**src/rtl/rr_channel_muxer_pkg.sv**
```systemverilog
// Shared definitions for the round-robin channel muxer: index-width helper,
// packet-lock state encoding and register reset values.
package rr_channel_muxer_pkg;

    // Smallest w with 2**w >= n; at least 1 so a 2-channel muxer still has an index bit.
    function automatic int sw_calc(input int n);
        int w;
        w = 1;
        while ((1 << w) < n) begin
            w = w + 1;
        end
        return w;
    endfunction

    typedef enum logic {
        UNLOCKED = 1'b0,
        LOCKED   = 1'b1
    } lock_state_e;

    localparam logic RST_VALID = 1'b0;
    localparam logic RST_LAST  = 1'b0;
    localparam int   RST_CHAN  = 0;
    localparam int   RST_PTR   = 0;

endpackage

```
**src/rtl/rr_channel_muxer_arbiter.sv**
```systemverilog
// Combinational round-robin arbiter: rotate requests so ptr sits at bit 0,
// pick the lowest set bit, rotate the one-hot pick back to channel order.
module rr_arbiter
    import rr_channel_muxer_pkg::*;
#(
    parameter int N = 4,
    localparam int SW = sw_calc(N)
) (
    input  logic [N-1:0]  req,
    input  logic [SW-1:0] ptr,
    output logic [N-1:0]  grant,
    output logic [SW-1:0] grant_idx
);

    logic [N-1:0] rotated;
    logic [N-1:0] pick;

    // Doubling the vector turns the modulo-N rotation into a plain shift.
    assign rotated = N'({req, req} >> ptr);

    // NOTE: every variable written in an always_comb gets a default first,
    // otherwise paths that skip the assignment infer a latch.
    always_comb begin
        pick = '0;
        for (int j = N - 1; j >= 0; j--) begin
            if (rotated[j]) begin
                pick = N'(1) << j;
            end
        end
    end

    assign grant = N'(({pick, pick} << ptr) >> N);

    always_comb begin
        grant_idx = '0;
        for (int k = 0; k < N; k++) begin
            if (grant[k]) begin
                grant_idx = SW'(k);
            end
        end
    end

endmodule

```
**src/rtl/rr_channel_muxer.sv**
```systemverilog
// Registered N-to-1 valid/ready muxer with round-robin channel selection.
// Define RR_CHANNEL_MUXER_HOLD_EN to add in_last/out_last packet locking.
module rr_channel_muxer
    import rr_channel_muxer_pkg::*;
#(
    parameter int N = 4,
    parameter int W = 8,
    localparam int SW = sw_calc(N)
) (
    input  logic           clock,
    input  logic           reset_,
    input  logic [N*W-1:0] in_data,
    input  logic [N-1:0]   in_valid,
    output logic [N-1:0]   in_ready,
`ifdef RR_CHANNEL_MUXER_HOLD_EN
    input  logic [N-1:0]   in_last,
    output logic           out_last,
`endif
    output logic [W-1:0]   out_data,
    output logic [SW-1:0]  out_chan,
    output logic           out_valid,
    input  logic           out_ready
);

    logic [SW-1:0] ptr;
    logic [SW-1:0] ptr_next;
    logic [N-1:0]  req;
    logic [N-1:0]  grant;
    logic [SW-1:0] grant_idx;
    logic          load_en;
    logic          accept;

    // The register can refill in the same cycle it is drained.
    assign load_en = ~out_valid | out_ready;

`ifdef RR_CHANNEL_MUXER_HOLD_EN
    lock_state_e   lock_state;
    lock_state_e   lock_next;
    logic [SW-1:0] lock_chan;

    // While a packet is open only its own channel may compete.
    always_comb begin
        req = in_valid;
        if (lock_state == LOCKED) begin
            req = in_valid & (N'(1) << lock_chan);
        end
    end

    always_comb begin
        lock_next = lock_state;
        if (accept) begin
            lock_next = in_last[grant_idx] ? UNLOCKED : LOCKED;
        end
    end

    always_ff @(posedge clock) begin
        if (!reset_) begin
            lock_state <= UNLOCKED;
            lock_chan  <= SW'(RST_CHAN);
            out_last   <= RST_LAST;
        end else begin
            lock_state <= lock_next;
            if (accept) begin
                lock_chan <= grant_idx;
                out_last  <= in_last[grant_idx];
            end
        end
    end
`else
    assign req = in_valid;
`endif

    rr_arbiter #(
        .N(N)
    ) u_arbiter (
        .req      (req),
        .ptr      (ptr),
        .grant    (grant),
        .grant_idx(grant_idx)
    );

    // Gating with reset_ keeps producers from handing over words that reset would discard.
    assign in_ready = grant & {N{load_en & reset_}};
    assign accept   = reset_ & load_en & (|req);

    assign ptr_next = (grant_idx == SW'(N - 1)) ? '0 : grant_idx + 1'b1;

    // NOTE: sequential state is written with non-blocking assignments so all
    // registers sample their inputs from the same pre-edge values.
    always_ff @(posedge clock) begin
        if (!reset_) begin
            out_valid <= RST_VALID;
            out_data  <= '0;
            out_chan  <= SW'(RST_CHAN);
            ptr       <= SW'(RST_PTR);
        end else if (load_en) begin
            if (|req) begin
                out_valid <= 1'b1;
                out_data  <= in_data[grant_idx*W +: W];
                out_chan  <= grant_idx;
`ifdef RR_CHANNEL_MUXER_HOLD_EN
                if (in_last[grant_idx]) begin
                    ptr <= ptr_next;
                end
`else
                ptr <= ptr_next;
`endif
            end else begin
                out_valid <= 1'b0;
            end
        end
    end

endmodule
```
**config.mk**
```make
export PLATFORM = asap7
export DESIGN_NAME = rr_channel_muxer
export DESIGN_NICKNAME = d
export VERILOG_FILES = /design/src/rtl/rr_channel_muxer_pkg.sv /design/src/rtl/rr_channel_muxer_arbiter.sv /design/src/rtl/rr_channel_muxer.sv
export SDC_FILE = /design/constraint.sdc
export NUM_CORES = 1
export LEC_CHECK = 0
export BUFFER_PORTS_ARGS = -buffer_cell BUFx2_ASAP7_75t_R
export CAP_MARGIN = 10
export CORE_MARGIN = 1.2
export CORE_UTILIZATION = 30
export CORNER = WC
export DETAILED_ROUTE_END_ITERATION = 6
export GPL_TIMING_DRIVEN = 0
export PLACE_DENSITY = 0.63
export SKIP_LAST_GASP = 1
export SYNTH_ARGS = -nofsm -noshare
export SYNTH_HDL_FRONTEND = slang
export SYNTH_SLANG_ARGS = --single-unit
export TNS_END_PERCENT = 50
```
**constraint.sdc**
```tcl
# times in ps, capacitances in fF
create_clock -name clock -period 600 [get_ports clock]
set_clock_uncertainty 5 [all_clocks]
set_input_delay 30 -clock clock [delete_from_list [all_inputs] [get_ports clock]]
set_output_delay 30 -clock clock [all_outputs]
set_load 0.5 [all_outputs]
```
# After elaboration in Yosys (flattened, before gate mapping)

Cells that the tools add are included.

Add/sub/neg operators: 1
Eq/ne operators: 1
Shift-type cells: 3
Muxes and demuxes: 9
Bitwise gates (word level): 4
Reduce and logical (&&, ||, !) cells: 2

Operator list:

| operator                                                       | count |
|---|---|
| 32-bit by 6-bit indexed part select with 8-bit output          | 1 |
| 4-bit two-way mux                                              | 4 |
| 8-bit by 2-bit left shift with 8-bit output                    | 1 |
| 8-bit by 2-bit right shift with 4-bit output                   | 1 |
| 2-bit two-way mux                                              | 3 |
| 4-bit AND                                                      | 1 |
| 4-bit OR reduction                                             | 1 |
| 2-bit by 1-bit adder with 2-bit output (second input constant) | 1 |
| 2-bit == test (second input constant)                          | 1 |
| 1-bit two-way mux                                              | 2 |
| 2-bit AND reduction                                            | 1 |
| 1-bit AND                                                      | 1 |
| 1-bit NOT                                                      | 1 |
| 1-bit OR                                                       | 1 |

Register bits after elaboration: 13
Input bits: 39
Logic and storage cells: 24

# Longest topological paths before layout

Gate-level depths: netlist of the first run.

Depth in word-level cells: 11
Depth in mapped cells: 8
Depth with buffers taken out: 5

# Cells and area by module

From an unflattened synthesis of the first run, not the netlist that was laid out.

Cell total of the unflattened synthesis: 148
Area, all modules: 18.473 µm²

Modules (own cells, without submodules):

| module           | times used | cells an instance | area each (µm²) | sequential area each (µm²) |
|---|---|---|---|---|
| rr_channel_muxer | 1          | 115               | 14.988          | 3.791 |
| rr_arbiter       | 1          | 33                | 3.485           | 0.000 |

# Worst setup path before layout of the first run

OpenSTA, ideal clock, no wires.

Path type: register to register
Start point: register ptr[0]
End point: register out_data[5]
Library setup time: 29.8 ps
Arrival time: 364.6 ps
Slack: 200.6 ps
Cell stages (with the launch flop): 9
Cell sequence: DFFHQNx1 -> BUFx6f -> NAND2x2 -> OA211x2 -> BUFx6f -> OAI21x1 -> BUFx6f -> AOI21x1 -> AOI221x1

Cells in the longest elaborated chain, start to end: 10

RTL lines:

| item                                                      | RTL line                       | RTL |
|---|---|---|
| start: declaration                                        | rr_channel_muxer.sv:25         | `logic [SW-1:0] ptr;` |
| start signal: assignment                                  | rr_channel_muxer.sv:95         | `ptr <= SW'(RST_PTR);` |
| start signal: assignment                                  | rr_channel_muxer.sv:106        | `ptr <= ptr_next;` |
| 8-bit by 2-bit right shift with 4-bit output              | rr_channel_muxer_arbiter.sv:19 | `assign rotated = N'({req, req} >> ptr);` |
| 4-bit two-way mux (4 in series)                           | rr_channel_muxer_arbiter.sv:26 | `if (rotated[j]) begin` |
| 8-bit by 2-bit left shift with 8-bit output (*)           | rr_channel_muxer_arbiter.sv:32 | `assign grant = N'(({pick, pick} << ptr) >> N);` |
| 1-bit two-way mux                                         | rr_channel_muxer_arbiter.sv:37 | `if (grant[k]) begin` |
| 2-bit two-way mux                                         | rr_channel_muxer_arbiter.sv:37 |  |
| 2-bit two-way mux (*)                                     | rr_channel_muxer_arbiter.sv:37 |  |
| 32-bit by 6-bit indexed part select with 8-bit output (*) | rr_channel_muxer.sv:99         | `out_data <= in_data[grant_idx*W +: W];` |
| end signal: assignment                                    | rr_channel_muxer.sv:99         |  |
| end: declaration                                          | rr_channel_muxer.sv:19         | `output logic [W-1:0] out_data,` |

Mark *: on every way between the ends. The rest lies on a longest branch, timed or not.
A chain may end at the register's enable or synchronous reset.

# Worst setup path after layout of the first run

Start point: register ptr[1]
End point: output port in_ready[0]

Cells in the longest elaborated chain, start to end: 7

RTL lines:

| item                                            | RTL line                       | RTL |
|---|---|---|
| 8-bit by 2-bit right shift with 4-bit output    | rr_channel_muxer_arbiter.sv:19 |  |
| 4-bit two-way mux (4 in series)                 | rr_channel_muxer_arbiter.sv:26 |  |
| 8-bit by 2-bit left shift with 8-bit output (*) | rr_channel_muxer_arbiter.sv:32 |  |
| 4-bit AND (*)                                   | rr_channel_muxer.sv:83         | `assign in_ready = grant & {N{load_en & reset_}};` |
| end: declaration                                | rr_channel_muxer.sv:14         | `output logic [N-1:0] in_ready,` |

Marks and branches as above.

==> out/metrics.csv, run 1 <==
metric;value;unit
grt_pass1_wl;633;um
layout-drive-gt1-share;0.556;
drt_iter0_drc;24;
p_leak;242;nW
wl;388;um
yosys-top-cells-area;DFFHQNx1 (23%), OA211x2 (14%), AOI21x1 (14%);
dieArea;95.8;um^2
grt_use_total;0.0498;
cts_resized;0;
power-per-cell-area;3110;nW/um^2
clk_path_buf_depth;2;
ctsRootBufferMaster;BUFx2;
grt_pass1_vias;1410;
drtPass1Iterations;2;
async_reset_ff_frac;0;
slowest_delay;108;ps
place.gp.congestion;0.483;
nNetsFinal;229;
run_status;completed;
synth.top_cell.area_share;0.232;
crit_type;reg -> out;
finalSetupTns;0;ps
io_pins;54;
design_area;22.0;um^2
drc;0;
hold_violations;0;
max_freq;2230;MHz
final_max_slew_viol_count;0;
core-area;51.6;um^2
crit_chain;INVx1 > OA211x2 > OA211x2 > BUFx2 > BUFx2;
cts_buffers;3;
hold_path_class;in -> reg;
antenna_left;0;
cts_tree;done;
startpoint_type;register;
fp.dieH;9.79;um
die_x;9.79;um
clk_transition_reported_paths;35;ps
grt_start_max_net_pins;11;
cpMaxStageDelayCell;DFFHQNx1;
multi_input_area;10.6;um^2
n_antenna_cell;0;
worstPathArrival;413;ps
grtUsagem4;0.0133;
slew_headroom;0.556;
critPathTopFamily;compound AO/OA/AOI/OAI gates;
placed_cell_area;21.5;um^2
crit_required;565;ps
p_total;0.0685;mW
synth_flop_cell;DFFHQNx1;
vias;1487;
ys_warn_count;1;
end_kind;output pin;
cts_setup_buffers;0;
crit_path_max_fanout;8;
postCtsHoldBufs;1;
synthCells;132;
post-route-period-util;0.747;
seq_area_frac_synth;0.232;
layout.area.seq;3.79;um^2
netlist_top_cells_count;OA211x2 (20), AOI21x1 (19), INVx1 (16);
syn_to_final_growth;34.6;%
postLayoutCoreUtil;0.428;
rows;26;
ys_types;25;
crit_buf_inv;3;
grt.busiest_layer;M2;
place_hpwl;330;um
wire_per_inst;1.61;um
syn-num-nets;171;
clock_sinks;13;
grt_setup_unrepaired;no;
initial_core_util;0.318;
clock_latency;60;ps
syn_avg_cell_area;0.124;um^2
peakVddDrop;0.593;mV
htree_levels;1;
finalSetupViolCount;0;
grt-ovfl-total;0;
num-fill-cells;295;
syn_area;16.4;um^2
io_buffers;50;
period_minus_slack;448;ps
ys_ff_latch;13;
vias_per_cell;6.17;
yosysTopAreaCell;DFFHQNx1;
cap_violations;0;
use_m2;0.111;
tightest_slew;142;ps
use_m3;0.0789;
synth_most_common_cell;OA211x2;
cell families after synthesis:
family                 count (synthesis)  share of synthesized area
flip-flops                            13                      0.232
AO/OA/AOI/OAI                         73                      0.547
buffers and inverters                 29                      0.122
AND/OR/NAND/NOR                       17                     0.0997
cell usage in the layout (no fill, tap or decap), drive strengths merged:
cell type	n
BUF	69
AND4	1
AND2	3
AO22	1
OR4	1
OAI21	2
AO21	13
OR3	1
OR2	3
OA211	20
DFFHQN	13
AOI221	9
NOR2	5
AND3	1
AOI211	2
NAND2	2
INV	17
AOI21	19
OA21	7
worst register-to-register path, stage delays in order, from the launching register on:
cell,delay [ps]
DFFHQNx1,84
BUFx6f,35
NAND2x2,17
OA211x2,55
BUFx6f,32
OAI21x1,67
BUFx6f,63
AOI21x1,23
AOI221x1,23
cell type report:
cell class	count	area share
Inverter	17	0.0344
Multi-Input combinational cell	90	0.480
Tap cell	52	0.0688
Sequential cell	13	0.172
Timing Repair Buffer	53	0.175
Clock buffer	4	0.0132
Buffer	12	0.0562
power breakdown:
| part | internal [mW] | switching [mW] |
|---|---|---|
| logic | 0.0162 | 0.0156 |
| registers | 0.0236 | 0.00156 |
| clock network | 0.00525 | 0.00607 |
| total | 0.0451 | 0.0232 |
per-stage QoR:
step / worst slack, ps / cells / hold WS [ps]
6_report: 152 / 241 / 1.30
3_3_place_gp: 179 / 234 / 65.1
2_1_floorplan: 201 / 132 / 30.0
3_5_place_dp: 178 / 234 / 64.8
4_1_cts: 149 / 239 / 0.499
5_1_grt: 130 / 241 / 0.425
path summary, 6_finish.rpt:
| path | startpoint | endpoint | slack, ps | cells past startpoint |
|---|---|---|---|---|
| max | ptr[1] | in_ready[0] | 152 | 5 |
| max reg2reg | ptr[0] | out_data[6] | 173 | 8 |
| min reg2reg | out_chan[1] | out_chan[1] | 83 | 1 |
| min | in_data[19] | out_data[3] | 1 | 3 |
state kept, by name, summed over array words and instances, names as in the netlist:
name	cells
out_data	8
out_chan	2
ptr	2
out_valid	1
metal layers:
| metal | share of wire | vias up | routed length, um |
|---|---|---|---|
| M7 | 0 | - | 0 |
| M4 | 0.059 | 44 | 23 |
| M3 | 0.41 | 81 | 159 |
| M6 | 0 | 0 | 0 |
| M2 | 0.39 | 762 | 152 |
| M1 | - | 600 | - |
| M5 | 0.14 | 0 | 53 |
Note: power is estimated with default switching activity, not from simulation.
==> inputs of run 2 (changes only) <==
==> constraint.sdc (replaced) <==
# times in ps, capacitances in fF
create_clock -name clock -period 420 [get_ports clock]
set_clock_uncertainty 5 [all_clocks]
set_input_delay 21 -clock clock [delete_from_list [all_inputs] [get_ports clock]]
set_output_delay 21 -clock clock [all_outputs]
set_load 0.5 [all_outputs]
==> out/metrics.csv, run 2 (synthesized netlist as in run 1, its figures left out) <==
metric;value;unit;change
run_status;completed;;
hold_path_class;in -> reg;;
hold_violations;0;;unchanged
startpoint;ptr[1];;
clk_transition_reported_paths;34;ps;about the same
grt-ovfl-total;0;;unchanged
syn_to_final_growth;42.7;%;
reg2reg_slack;27;ps;-146 ps
startpoint_type;register;;
place_hpwl;330;um;unchanged
reg_top3;out_data x8, out_chan x2, ptr x2;;
clock_latency;60;ps;about the same
layout_common_cells;BUFx2 (78), OA211x2 (20), AOI21x1 (19);;
regMostFlops;out_data;;
layout-drive-gt1-share;0.597;;+0.0415
n_antenna_cell;0;;unchanged
hold_depth;3;;unchanged
grt_pass1_wl;655;um;+3.5%
clock_sinks;13;;unchanged
power-per-cell-area;4320;nW/um^2;+39%
vias;1576;;+6.0%
worstReg2RegStart;ptr[1];;
rr_endpoint;out_data[4];;
critPathTopFamily;compound AO/OA/AOI/OAI gates;;
crit_path_max_fanout;10;;+2
slowest_delay;98;ps;-10 ps
wl;408;um;+5.2%
slew_headroom;0.576;;+0.0199
finalSetupViolCount;0;;unchanged
clk_path_buf_depth;2;;unchanged
antenna_left;0;;unchanged
htree_levels;1;;unchanged
cap_violations;0;;unchanged
crit_required;465;ps;-100 ps
ctsRootBufferMaster;BUFx2;;
p_leak;261;nW;+7.8%
io_buffers;50;;unchanged
grt_use_total;0.0514;;+0.00161
core-area;51.6;um^2;unchanged
drt_iter0_drc;23;;-4.2%
cts_buffers;3;;unchanged
largest_register_ffs;8;;unchanged
dieArea;95.8;um^2;unchanged
grt_start_max_net_pins;11;;unchanged
wire_per_inst;1.58;um;-1.8%
period_minus_slack;393;ps;
end_kind;register;;
post-route-period-util;0.936;;
vias_per_cell;6.11;;-1.0%
crit_type;reg -> reg;;
io_pins;54;;unchanged
layout_commonest_cell;BUFx2;;
fp.dieH;9.79;um;unchanged
cpMaxStageDelayCell;DFFHQNx1;;
drtPass1Iterations;2;;unchanged
min_to;out_valid;;
final_max_slew_viol_count;0;;unchanged
initial_core_util;0.318;;unchanged
grt_setup_unrepaired;no;;
finalSetupTns;0;ps;unchanged
worstPathArrival;438;ps;+25 ps
r2r_cells;7;;-1
worstHoldStart;out_ready;;
drc;0;;unchanged
peakVddDrop;0.938;mV;+58%
cts_tree;done;;
tightest_slew;136;ps;-6.36 ps
postLayoutCoreUtil;0.453;;+0.0257
grt_pass1_vias;1499;;+6.3%
place.gp.congestion;0.483;;unchanged
crit_chain;BUFx6f > OA211x2 > BUFx6f > BUFx2 > OA211x2 > AOI21x1 > AOI221x1;;
nNetsFinal;246;;+7.4%
rows;26;;unchanged
crit_buf_inv;3;;unchanged
die_x;9.79;um;unchanged
max_freq;2540;MHz;
run 2: how the worst max path moves through the flow:
stage,end,slack (ps),cells after the start
after global routing,out_data[4],8,6
after CTS,in_ready[0],0.1,5
final,out_data[4],27,7
after global placement,out_data[0],-0.8,8
after floorplan,out_data[5],21,8
after detailed placement,out_data[6],-2,8
run 2: per-layer routing:
metal	track usage	wire length (um)	part of all wire
M4	0.0129	24	0.059
M3	0.0853	175	0.43
M5	0.0445	52	0.13
M6	0	0	0
M2	0.112	156	0.38
M7	0	0	0
run 2: report_power, final:
part           switching [mW]  internal [mW]
combinational          0.0232         0.0254
clock                 0.00866        0.00750
sequential            0.00209         0.0338
total                  0.0339         0.0667
run 2: worst min-delay path, stage by stage:
cell	delay (ps)
BUFx2	24
NOR2x1	17
OA21x2	35
run 2: per-stage QoR:
| stage | area (um^2) | setup WS (ps) | power (mW) | cells | hold slack (ps) |
|---|---|---|---|---|---|
| floorplan | 16.4 | 20.6 | 0.0701 | 132 | 21.0 |
| global placement | 21.5 | -0.812 | 0.0826 | 234 | 56.1 |
| detailed placement | 21.5 | -2.30 | 0.0827 | 234 | 55.8 |
| CTS | 23.2 | 0.104 | 0.101 | 256 | 0.677 |
| global route | 23.4 | 8.40 | 0.105 | 258 | 5.98 |
| finish | 23.4 | 26.9 | 0.101 | 258 | 8.37 |
run 2: timing repair:
| item | in CTS | in global routing |
|---|---|---|
| endpoints found under the hold margin | 10 | 1 |
| setup endpoints to repair | 10 | 1 |
| hold buffers | 16 | 1 |
| gates resized for setup | 1 | 0 |
| setup buffers | 2 | 1 |
| gates cloned | 0 | 0 |
run 2: layout make-up:
type / count / area [um^2]
Buffer: 12 / 1.24
Clock buffer: 4 / 0.292
Fill cell: 291 / 28.2
Inverter: 17 / 0.773
Multi-Input combinational cell: 90 / 10.6
Sequential cell: 13 / 3.79
Tap cell: 52 / 1.52
Timing Repair Buffer: 70 / 5.18
==> inputs of run 3 (changes only) <==
--- a/config.mk
+++ b/config.mk
@@ -5,6 +5,7 @@
 export SDC_FILE = /design/constraint.sdc
 export NUM_CORES = 1
 export LEC_CHECK = 0
+export ABC_AREA = 1
 export BUFFER_PORTS_ARGS = -buffer_cell BUFx2_ASAP7_75t_R
 export CAP_MARGIN = 10
 export CORE_MARGIN = 1.2
@@ -12,8 +13,7 @@
 export CORNER = WC
 export DETAILED_ROUTE_END_ITERATION = 6
 export GPL_TIMING_DRIVEN = 0
-export PLACE_DENSITY = 0.63
-export SKIP_LAST_GASP = 1
+export PLACE_DENSITY = 0.6
 export SYNTH_ARGS = -nofsm -noshare
 export SYNTH_HDL_FRONTEND = slang
 export SYNTH_SLANG_ARGS = --single-unit
==> out/metrics.csv, run 3 <==
metric;value;unit;change
netlist_top_cells_count;NAND2x1 (48), AOI21x1 (30), OAI21x1 (30);;
violations;setup timing;;
place_hpwl;416;um;+26%
n_antenna_cell;0;;unchanged
io_buffers;53;;+6.0%
synth_flop_cell;DFFHQNx1;;
grt_setup_unrepaired;yes;;
run_status;finished with violations;;
grt_start_max_net_pins;11;;unchanged
post-route-period-util;1.25;;+0.314
core-area;72.8;um^2;+41%
cts_tree;done;;
reg_top3;out_data x8, out_chan x2, ptr x2;;
clk_path_buf_depth;2;;unchanged
drt_iter0_drc;33;;+43%
max_freq;1900;MHz;-25%
io_pins;54;;unchanged
cap_violations;0;;unchanged
synth.top_cell.area_share;0.182;;-0.0498
syn_avg_cell_area;0.109;um^2;-12%
synthCells;212;;+61%
drc;0;;unchanged
wl;494;um;+21%
die_x;11.2;um;+14%
grt-ovfl-total;0;;unchanged
clk_transition_reported_paths;38;ps;+3 ps
crit_required;456;ps;-9 ps
syn-num-nets;251;;+47%
power-per-cell-area;14700;nW/um^2;+240%
whs;4.46;ps;-3.92 ps
tightest_slew;108;ps;-28.1 ps
initial_core_util;0.318;;about the same
crit_type;reg -> reg;;
fin_ws;-105;ps;-132 ps
vias_per_cell;5.27;;-14%
largest_register_ffs;8;;unchanged
clock_sinks;13;;unchanged
fin_cells;350;;+36%
rows;31;;+19%
clock_latency;61;ps;+2 ps
yosys-top-cells-area;NAND2x1 (18%), DFFHQNx1 (16%), AOI21x1 (15%);;
layout_commonest_cell;BUFx2;;
yosysTopAreaCell;NAND2x1;;
regMostFlops;out_data;;
peakVddDrop;3.26;mV;+250%
end_kind;register;;
layout_common_cells;BUFx2 (71), NAND2x1 (45), AOI21x1 (30), OAI21x1 (30), INVx1 (27);;
ctsRootBufferMaster;BUFx2;;
p_leak;347;nW;+33%
synth_most_common_cell;NAND2x1;;
dp_slack;-169;ps;-167 ps
dp.cells;327;;+40%
wire_per_inst;1.41;um;-11%
fp.dieH;11.2;um;+14%
ys_types;21;;-16%
slew_headroom;0.664;;+0.0877
ys_warn_count;1;;unchanged
dieArea;125;um^2;+30%
htree_levels;1;;unchanged
grt_use_total;0.0509;;-0.000495
antenna_left;0;;unchanged
crit_path_max_fanout;8;;-2
place.gp.congestion;0.505;;+4.6%
grt_pass1_vias;1896;;+26%
drtPass1Iterations;3;;+1
syn_area;23.1;um^2;+41%
grt_pass1_wl;839;um;+28%
worstPathArrival;561;ps;+123 ps
async_reset_ff_frac;0;;unchanged
vias;1843;;+17%
layout-drive-gt1-share;0.396;;-0.201
hold_violations;0;;unchanged
hold_path_class;in -> reg;;
final_max_slew_viol_count;0;;unchanged
seq_area_frac_synth;0.164;;-0.0675
finalSetupViolCount;16;;+16
period_minus_slack;525;ps;+132 ps
nNetsFinal;328;;+33%
ys_ff_latch;13;;unchanged
cts_buffers;3;;unchanged
syn_to_final_growth;36.0;%;
startpoint_type;register;;
run 3: changes by cell type in the layout (fill, tap and decap cells not counted), moves of 5 or more:
cell	delta
OAI21x1	+28
BUFx12f	+5
NOR2x1	+10
BUFx2	-7
NAND2x1	+44
AOI221x1	-9
OA211x2	-19
AOI21x1	+11
NAND2x2	+8
INVx1	+12
run 3: per-stage QoR:
stage	util	setup TNS [ps]	power [mW]	area, um^2
floorplan	-	-1299	0.344	23.1
global placement	0.396	-1921	0.388	28.8
detailed placement	0.396	-1928	0.390	28.8
CTS	0.425	-1371	0.451	30.9
global route	0.432	-1757	0.487	31.4
finish	0.432	-1422	0.462	31.4
run 3: final timing paths:
path	start	end	slack, ps	depth (start not counted)
setup / recovery	ptr[0]	out_data[6]	-105	15
hold / removal	out_ready	out_valid	4	3
hold reg to reg	out_data[6]	out_data[6]	92	2
setup reg to reg	ptr[0]	out_data[6]	-105	15
run 3: repair_timing:
action / 4_1_cts / 5_1_grt
gates resized for setup: 16 / 4
setup endpoints to repair: 16 / 16
hold endpoints to repair: 1 / 0
gates cloned: 1 / 0
hold buffers: 1 / 0
pin swaps: 17 / 7
setup buffers: 14 / 3
run 3: critical path, stage by stage (launching register included):
cell	delay (ps)
DFFHQNx1	85
BUFx12	50
BUFx12f	32
AND2x4	32
OAI21x1	20
NAND2x1	22
NAND2x1	24
OAI21x1	28
BUFx6f	33
AOI21x1	25
BUFx6f	39
BUFx12f	32
NAND2x2	12
NAND2x1	21
AOI21x1	21
AOI21x1	19
run 3: final cells by class:
type	count	area [um^2]
fill	427	41.3
multi-input combinational	157	16.4
timing repair buffer	72	5.69
sequential	13	3.79
buffer	11	1.88
tap	62	1.81
inverter	31	1.53
clock buffer	4	0.292
run 3: metal layers:
layer,part of all wire,wire length [um],track usage
M2,0.40,197,0.109
M3,0.47,232,0.0993
M4,0.091,45,0.0252
M5,0.036,18,0.0144
M6,0,0,0
M7,0,0,0
run 3: cells by family after synthesis:
logic type             count (synthesis)  share of synthesized area
AOI/OAI and AO/OA                     76                      0.367
buffers and inverters                 42                      0.139
and+or+nand+nor                       81                      0.330
DFF                                   13                      0.164
run 3: power by group:
| group | total [mW] | switching, mW | internal [mW] |
|---|---|---|---|
| clock network | 0.0168 | 0.00931 | 0.00751 |
| logic | 0.391 | 0.215 | 0.175 |
| registers | 0.0547 | 0.00537 | 0.0493 |
| total | 0.462 | 0.230 | 0.232 |
